$ cat src/rtl/gf_div_seq.sv
// Sequential GF(2^8) divider: q = a * b^254, one exponent bit per cycle,
// then a final multiply by a. The reduction polynomial's low byte is programmable.
module gf_div_seq #(
   parameter logic [7:0] EXP = 8'b11111110
) (
   input  logic       clk,
   input  logic       rst,
   input  logic       start,
   input  logic [7:0] a,
   input  logic [7:0] b,
   input  logic [7:0] p,
   output logic [7:0] q,
   output logic       busy,
   output logic       done,
   output logic       div_err
);

   typedef enum logic [1:0] {ST_IDLE, ST_EXP, ST_MUL, ST_DONE} state_t;

   state_t     state, state_n;
   logic [7:0] a_r, b_r, p_r, r;
   logic [7:0] a_n, b_n, p_n, r_n, q_n;
   logic [2:0] cnt, cnt_n;
   logic       busy_n, done_n, err_n;
   logic [7:0] rr, rrb, ar;

   // Shift-and-add field multiply; x^8 is implied above the low byte in poly.
   function automatic logic [7:0] gf_mul(input logic [7:0] x, input logic [7:0] y,
                                         input logic [7:0] poly);
      logic [7:0] acc;
      logic [7:0] t;
      acc = 8'h00;
      t   = x;
      for (int i = 0; i < 8; i++) begin
         if (y[i]) acc = acc ^ t;
         t = t[7] ? ({t[6:0], 1'b0} ^ poly) : {t[6:0], 1'b0};
      end
      return acc;
   endfunction

   assign rr  = gf_mul(r, r, p_r);
   assign rrb = gf_mul(rr, b_r, p_r);
   assign ar  = gf_mul(a_r, r, p_r);

   always_ff @(posedge clk or posedge rst) begin
      if (rst) begin
         state   <= ST_IDLE;
         a_r     <= 8'h00;
         b_r     <= 8'h00;
         p_r     <= 8'h00;
         r       <= 8'h01;
         cnt     <= 3'd7;
         q       <= 8'h00;
         busy    <= 1'b0;
         done    <= 1'b0;
         div_err <= 1'b0;
      end else begin
         state   <= state_n;
         a_r     <= a_n;
         b_r     <= b_n;
         p_r     <= p_n;
         r       <= r_n;
         cnt     <= cnt_n;
         q       <= q_n;
         busy    <= busy_n;
         done    <= done_n;
         div_err <= err_n;
      end
   end

   always_comb begin
      state_n = state;
      a_n     = a_r;
      b_n     = b_r;
      p_n     = p_r;
      r_n     = r;
      cnt_n   = cnt;
      q_n     = q;
      busy_n  = busy;
      done_n  = 1'b0;
      err_n   = div_err;

      case (state)
         ST_IDLE: begin
            if (start) begin
               a_n   = a;
               b_n   = b;
               p_n   = p;
               err_n = 1'b0;
               if (b == 8'h00) begin
                  // No inverse exists: report immediately without going busy.
                  q_n     = 8'h00;
                  err_n   = 1'b1;
                  done_n  = 1'b1;
                  state_n = ST_DONE;
               end else begin
                  r_n     = 8'h01;
                  cnt_n   = 3'd7;
                  busy_n  = 1'b1;
                  state_n = ST_EXP;
               end
            end
         end
         ST_EXP: begin
            // Exponent scanned MSB first: square, then multiply by b on a 1 bit.
            r_n   = EXP[cnt] ? rrb : rr;
            cnt_n = cnt - 3'd1;
            if (cnt == 3'd0) state_n = ST_MUL;
         end
         ST_MUL: begin
            q_n     = ar;
            done_n  = 1'b1;
            busy_n  = 1'b0;
            state_n = ST_DONE;
         end
         ST_DONE: begin
            state_n = ST_IDLE;
         end
         default: begin
            state_n = ST_IDLE;
         end
      endcase
   end

endmodule

$ cat config.mk
export PLATFORM = asap7
export DESIGN_NAME = gf_div_seq
export DESIGN_NICKNAME = d
export VERILOG_FILES = /design/src/rtl/gf_div_seq.sv
export SDC_FILE = /design/constraint.sdc
export NUM_CORES = 1
export LEC_CHECK = 0
export BUFFER_PORTS_ARGS = -buffer_cell BUFx4_ASAP7_75t_R
export CAP_MARGIN = 20
export CELL_PAD_IN_SITES_DETAIL_PLACEMENT = 1
export CELL_PAD_IN_SITES_GLOBAL_PLACEMENT = 1
export CORE_MARGIN = 1.5
export CORE_UTILIZATION = 40
export CORNER = TC
export DETAILED_ROUTE_END_ITERATION = 10
export GPL_TIMING_DRIVEN = 1
export PLACE_DENSITY_LB_ADDON = 0.1
export SETUP_SLACK_MARGIN = 5.0
export SLEW_MARGIN = 10
export SYNTH_ARGS = -nofsm -noshare
export SYNTH_HDL_FRONTEND = slang
export SYNTH_SLANG_ARGS = --single-unit
$ cat constraint.sdc
# times in ps, capacitances in fF
create_clock -name clk -period 1555 [get_ports clk]
set_input_delay 77.75 -clock clk [delete_from_list [all_inputs] [get_ports clk]]
set_output_delay 77.75 -clock clk [all_outputs]
set_load 1 [all_outputs]
==> results of run 1 <==
==> metal layers <==
metal / GRT usage [%] / vias up / wire, µm
M1: - / 4320 / -
M2: 23.8 / 6773 / 1800
M3: 19.9 / 456 / 2070
M4: 1.77 / 48 / 226
M5: 0.899 / 0 / 43
M6: 0 / 0 / 0
M7: 0 / - / 0
==> registers in the layout (all words and copies together), names as in the netlist <==
| register | flops |
|---|---|
| r | 8 |
| state | 2 |
| b_r | 8 |
| a_r | 8 |
| done | 1 |
| div_err | 1 |
| q | 8 |
| cnt | 3 |
| busy | 1 |
| p_r | 8 |
==> critical path, cell delays in order, from the launching register on <==
cell,delay [ps]
DFFASRHQNx1,124
INVx2,73
AND3x1,40
OR4x1,53
NAND2x1,86
AOI211x1,73
AND2x2,46
NAND3x1,31
AND4x1,69
OR4x1,46
AO221x1,46
AO22x1,38
NAND2x1,41
AO32x1,51
OR3x1,59
AO21x1,36
XNOR2x2,34
OR3x1,27
AOI211x1,51
AO21x1,41
XOR2x2,58
OR2x2,30
XNOR2x2,37
XNOR2x1,21
AO222x2,39
==> stage by stage <==
step                      utilization [%]  cell area [µm²]  hold WS [ps]
after floorplan                         -              155          55.0
after global placement               41.8              156          57.1
after detailed placement             41.8              156          57.9
after CTS                            42.1              158          36.8
after global routing                 42.1              158          34.2
final                                42.1              158          38.9
==> worst max-delay path by stage <==
stage	start	depth (start not counted)	slack, ps	endpoint
6_report	r[6]	24	279	r[7]
5_1_grt	r[6]	24	238	r[7]
4_1_cts	r[6]	24	294	r[7]
3_5_place_dp	r[6]	24	302	r[7]
3_3_place_gp	r[6]	24	313	r[7]
2_1_floorplan	r[7]	26	546	r[1]
==> cell usage after synthesis (all sizes together), types with 9 or more instances <==
library cell	instances	share of area [%]
XNOR2	248	26
NAND2	57	3.3
AND4	33	2.2
OA21	70	4.7
XOR2	16	1.7
OAI21	38	2.9
OR4	26	1.8
BUF	103	5.1
AOI21	14	1.1
INV	50	1.5
DFFASRHQN	48	12
NOR2	130	7.5
OR2	48	2.8
OR3	68	3.9
OA211	23	1.8
AO21	62	3.6
AND2	68	3.9
AO32	9	0.69
AND3	66	3.8
AOI22	9	0.86
==> cell type report <==
cell class | count | area, µm²
Timing Repair Buffer | 55 | 5.41
Fill cell | 2409 | 216
Clock inverter | 2 | 0.408
Tap cell | 142 | 4.14
Sequential cell | 48 | 18.2
Multi-Input combinational cell | 1067 | 124
Inverter | 50 | 2.23
Clock buffer | 6 | 0.714
Tie cell | 48 | 2.10
==> cell families after synthesis <==
logic type	synth area share, %
compound gates	22.1
xor+xnor	27.9
buf+inv	6.57
flops	11.9
other cells	0.0287
simple gates	31.5
==> flow_metrics.tcl, run 1 <==
set metrics [dict create \
    setup_viol 0 \
    period_share_pct 82.1 \
    detailed_place_hpwl_mm 3.06 \
    num_antenna_cells 0 \
    yosysSeqAreaShare_pct 11.9 \
    fmax_ghz 0.784 \
    slew_headroom_pct 21.7 \
    cts_tree "built" \
    mostFrequentLayoutCell "XNOR2x2" \
    htreeDepth 2 \
    dr_total_vias 11600 \
    final_cell_mix "237 x XNOR2x2, 129 x NOR2x1, 70 x OA21x2, 68 x AND2x2, 67 x OR3x1" \
    worst_pin_slew_ps 251 \
    reg2reg_from "r[6]" \
    min_to "p_r[6]" \
    fp.dieH_um 22.5 \
    wl_per_cell_um 2.91 \
    clock-root-buffer "BUFx4" \
    netlist_area_um2 153 \
    clkLatencyLatePin_ps 63 \
    fin_worst_skew_ps 5.37 \
    max-clock-path-buffers 2 \
    clkTransAtPathRegs_ps 32 \
    yosys_warnings 1 \
    slew_viol_final 0 \
    finalNetCount 1302 \
    grt_use_total_pct 9.64 \
    hp-class "in -> reg" \
    reg2reg_depth 24 \
    grt_overflow 0 \
    crit_type "reg -> reg" \
    layout_setup_ws_ps 279 \
    final_cells 1418 \
    grt_pass1_vias 10300 \
    grt_pass1_wl_mm 6.18 \
    worstHoldStart "p[6]" \
    synthCells 1269 \
    synth-seq-cells 48 \
    hold_buffers 0 \
    cts_setup_buffers 0 \
    arrival_ps 1333 \
    dp_slack_ps 302 \
    status "completed" \
    synth_async_sr_flop_share_pct 100 \
    syn_to_final_growth_pct 3.23 \
    hold_viol 0 \
    fin_crit_ps 1276 \
    worst-path-max-fanout 23 \
    worstSetupStartpointType "register" \
    num_rows 71 \
    port_buffers 37 \
    endpoint_kind "register" \
    avgSynthCellArea_um2 0.120 \
    min_path_cells 2 \
    ant_nets 0 \
    grt_max_degree 64 \
    r2r_slack_ps 279 \
    dr.pass1.iters 4 \
    core_um2 374 \
    yosysUniqueCellTypes 44 \
    fin_tns_setup_ps 0 \
    start_util_pct 40.8 \
    drt-initial-drc-count 225 \
    rsz0062_at_grt "no" \
    gp_congestion 0.582 \
    wirelength_mm 4.13 \
    boundaryPins 38 \
    die_w_um 22.5 \
    dp.cells 1410 \
    cts_resized 0 \
    worstPathRequired_ps 1612 \
    drcViolationCount 0 \
    via_per_inst 8.18 \
    reg2reg_to "r[7]" \
    dieArea_um2 508 \
    cap_viol_max_count 0 \
    yosys_most_used_dff "DFFASRHQNx1" \
    clock-sinks 48 \
    drive_gt1_share_pct 43.9 \
    numCtsBuffers 5 \
]
Power of run 1 is not shown: default switching activity piles up to over one toggle a cycle in this logic, so the estimate is an artifact.
==> run 2: changes to the inputs <==
==> constraint.sdc (replaced) <==
# times in ps, capacitances in fF
create_clock -name clk -period 1140 [get_ports clk]
set_input_delay 57 -clock clk [delete_from_list [all_inputs] [get_ports clk]]
set_output_delay 57 -clock clk [all_outputs]
set_load 1 [all_outputs]
==> run 2 against run 1 <==
Flip-flop and latch count stayed put. Die area stayed put. Cell area is 1.4% higher. Wire length is 4.4% higher. Non-clock buffer count is 27 higher. Count of clock-buffer cells in the layout is 1 higher. Setup slack worse by 250 ps. Critical path type unchanged. Critical endpoint unchanged.
==> flow_metrics.tcl, run 2 (synthesis results as in run 1) <==
set metrics [dict create \
    status "completed" \
    slew_viol_final 0 \
    num_antenna_cells 0 \
    cts_tree "built" \
    drcViolationCount 0 \
    gp_congestion 0.595 \
    reg2reg_to "r[7]" \
    worst-path-max-fanout 22 \
    setup_viol 0 \
    finalNetCount 1329 \
    critPathLaunch "p_r[7]" \
    dieArea_um2 508 \
    reg2reg_depth 24 \
    hold_viol 0 \
    fp.dieH_um 22.5 \
    die_w_um 22.5 \
    grt_pass1_wl_mm 6.31 \
    grt_overflow 0 \
    fmax_ghz 0.903 \
    dr.pass1.iters 4 \
    min_path_cells 2 \
    worstHoldStart "p[3]" \
    grt_use_total_pct 9.95 \
    detailed_place_hpwl_mm 3.25 \
    endpoint_kind "register" \
    reg2reg_from "p_r[7]" \
    final_cell_mix "237 x XNOR2x2, 129 x NOR2x1, 70 x OA21x2, 68 x AND2x2, 67 x OR3x1" \
    hp-class "in -> reg" \
    start_util_pct 40.8 \
    mostFrequentLayoutCell "XNOR2x2" \
    wl_per_cell_um 2.99 \
    clkLatencyLatePin_ps 63 \
    wirelength_mm 4.31 \
    rsz0062_at_grt "no" \
    core_um2 374 \
    worstPathRequired_ps 1203 \
    grt_busiest_layer "M2" \
    drive_gt1_share_pct 45.0 \
    cap_viol_max_count 0 \
    grt.m2_usage_pct 24.2 \
    arrival_ps 1170 \
    grt_use_m4_pct 1.62 \
    slew_headroom_pct 41.3 \
    period_share_pct 97.2 \
    ant_nets 0 \
    use_m3_pct 21.0 \
    grt_max_degree 49 \
    fin_tns_setup_ps 0 \
    worstSetupStartpointType "register" \
    dr_total_vias 11900 \
    clkTransAtPathRegs_ps 31 \
    drt-initial-drc-count 141 \
    r2r_slack_ps 32 \
    hold_buffers 0 \
    fin_crit_ps 1108 \
    worst_pin_slew_ps 188 \
    max-clock-path-buffers 2 \
    numCtsBuffers 5 \
    crit_type "reg -> reg" \
    syn_to_final_growth_pct 4.67 \
    num_rows 71 \
    clock-sinks 48 \
    fin_worst_skew_ps 5.96 \
    cts_setup_buffers 0 \
    port_buffers 37 \
    cts_resized 0 \
    htreeDepth 2 \
    grt_pass1_vias 10500 \
    via_per_inst 8.23 \
    min_to "p_r[3]" \
    boundaryPins 38 \
    clock-root-buffer "BUFx4" \
]
## run 2: how the worst max path moves through the flow
stage / slack [ps] / depth (start not counted) / to
final: 32 / 24 / r[7]
after global routing: 10 / 24 / r[7]
after CTS: 47 / 24 / r[7]
after detailed placement: 50 / 24 / r[7]
after global placement: 52 / 25 / r[7]
after floorplan: 131 / 26 / r[1]
## run 2: metal layers
metal  wire length, µm  share of wire, %
M6                   0                 0
M5                  36              0.83
M7                   0                 0
M3                2180                50
M4                 278               6.4
M2                1820                42
## run 2: final cells by class
| cell class | instances | area (µm²) |
|---|---|---|
| flip-flops and latches | 48 | 18.2 |
| well taps | 142 | 4.14 |
| tie cells | 48 | 2.10 |
| fillers | 2472 | 214 |
| multi-input cells | 1067 | 124 |
| clock buffers | 7 | 0.787 |
| inverters | 50 | 2.23 |
| repair buffers | 82 | 7.95 |
## run 2: critical path, stage by stage (launching register included)
cell and delay [ps]:
DFFASRHQNx1 93, INVx1 44, BUFx3 50, AND4x1 45, OA31x2 35, NOR3x1 39
OR2x2 49, AO21x1 36, AND4x1 46, OR4x1 60, AO22x1 37, AND4x1 25
OR4x2 55, OA211x2 44, OR4x1 42, XNOR2x1 35, XNOR2x2 60, OR2x2 32
XNOR2x2 32, XNOR2x2 41, XOR2x2 57, OR2x2 31, XNOR2x2 36, XNOR2x1 20
AO222x2 39
## run 2: through the flow
stage	util [%]	hold slack, ps	setup WS (ps)	area, µm²	cells
floorplan	-	55.0	131	155	1316
CTS	42.7	16.6	46.9	160	1444
detailed placement	42.5	57.2	50.0	159	1437
finish	42.7	18.4	32.4	160	1444
global route	42.7	13.1	10.3	160	1444
global placement	42.5	56.5	51.5	159	1437
Power of run 2 is left out for the same reason.
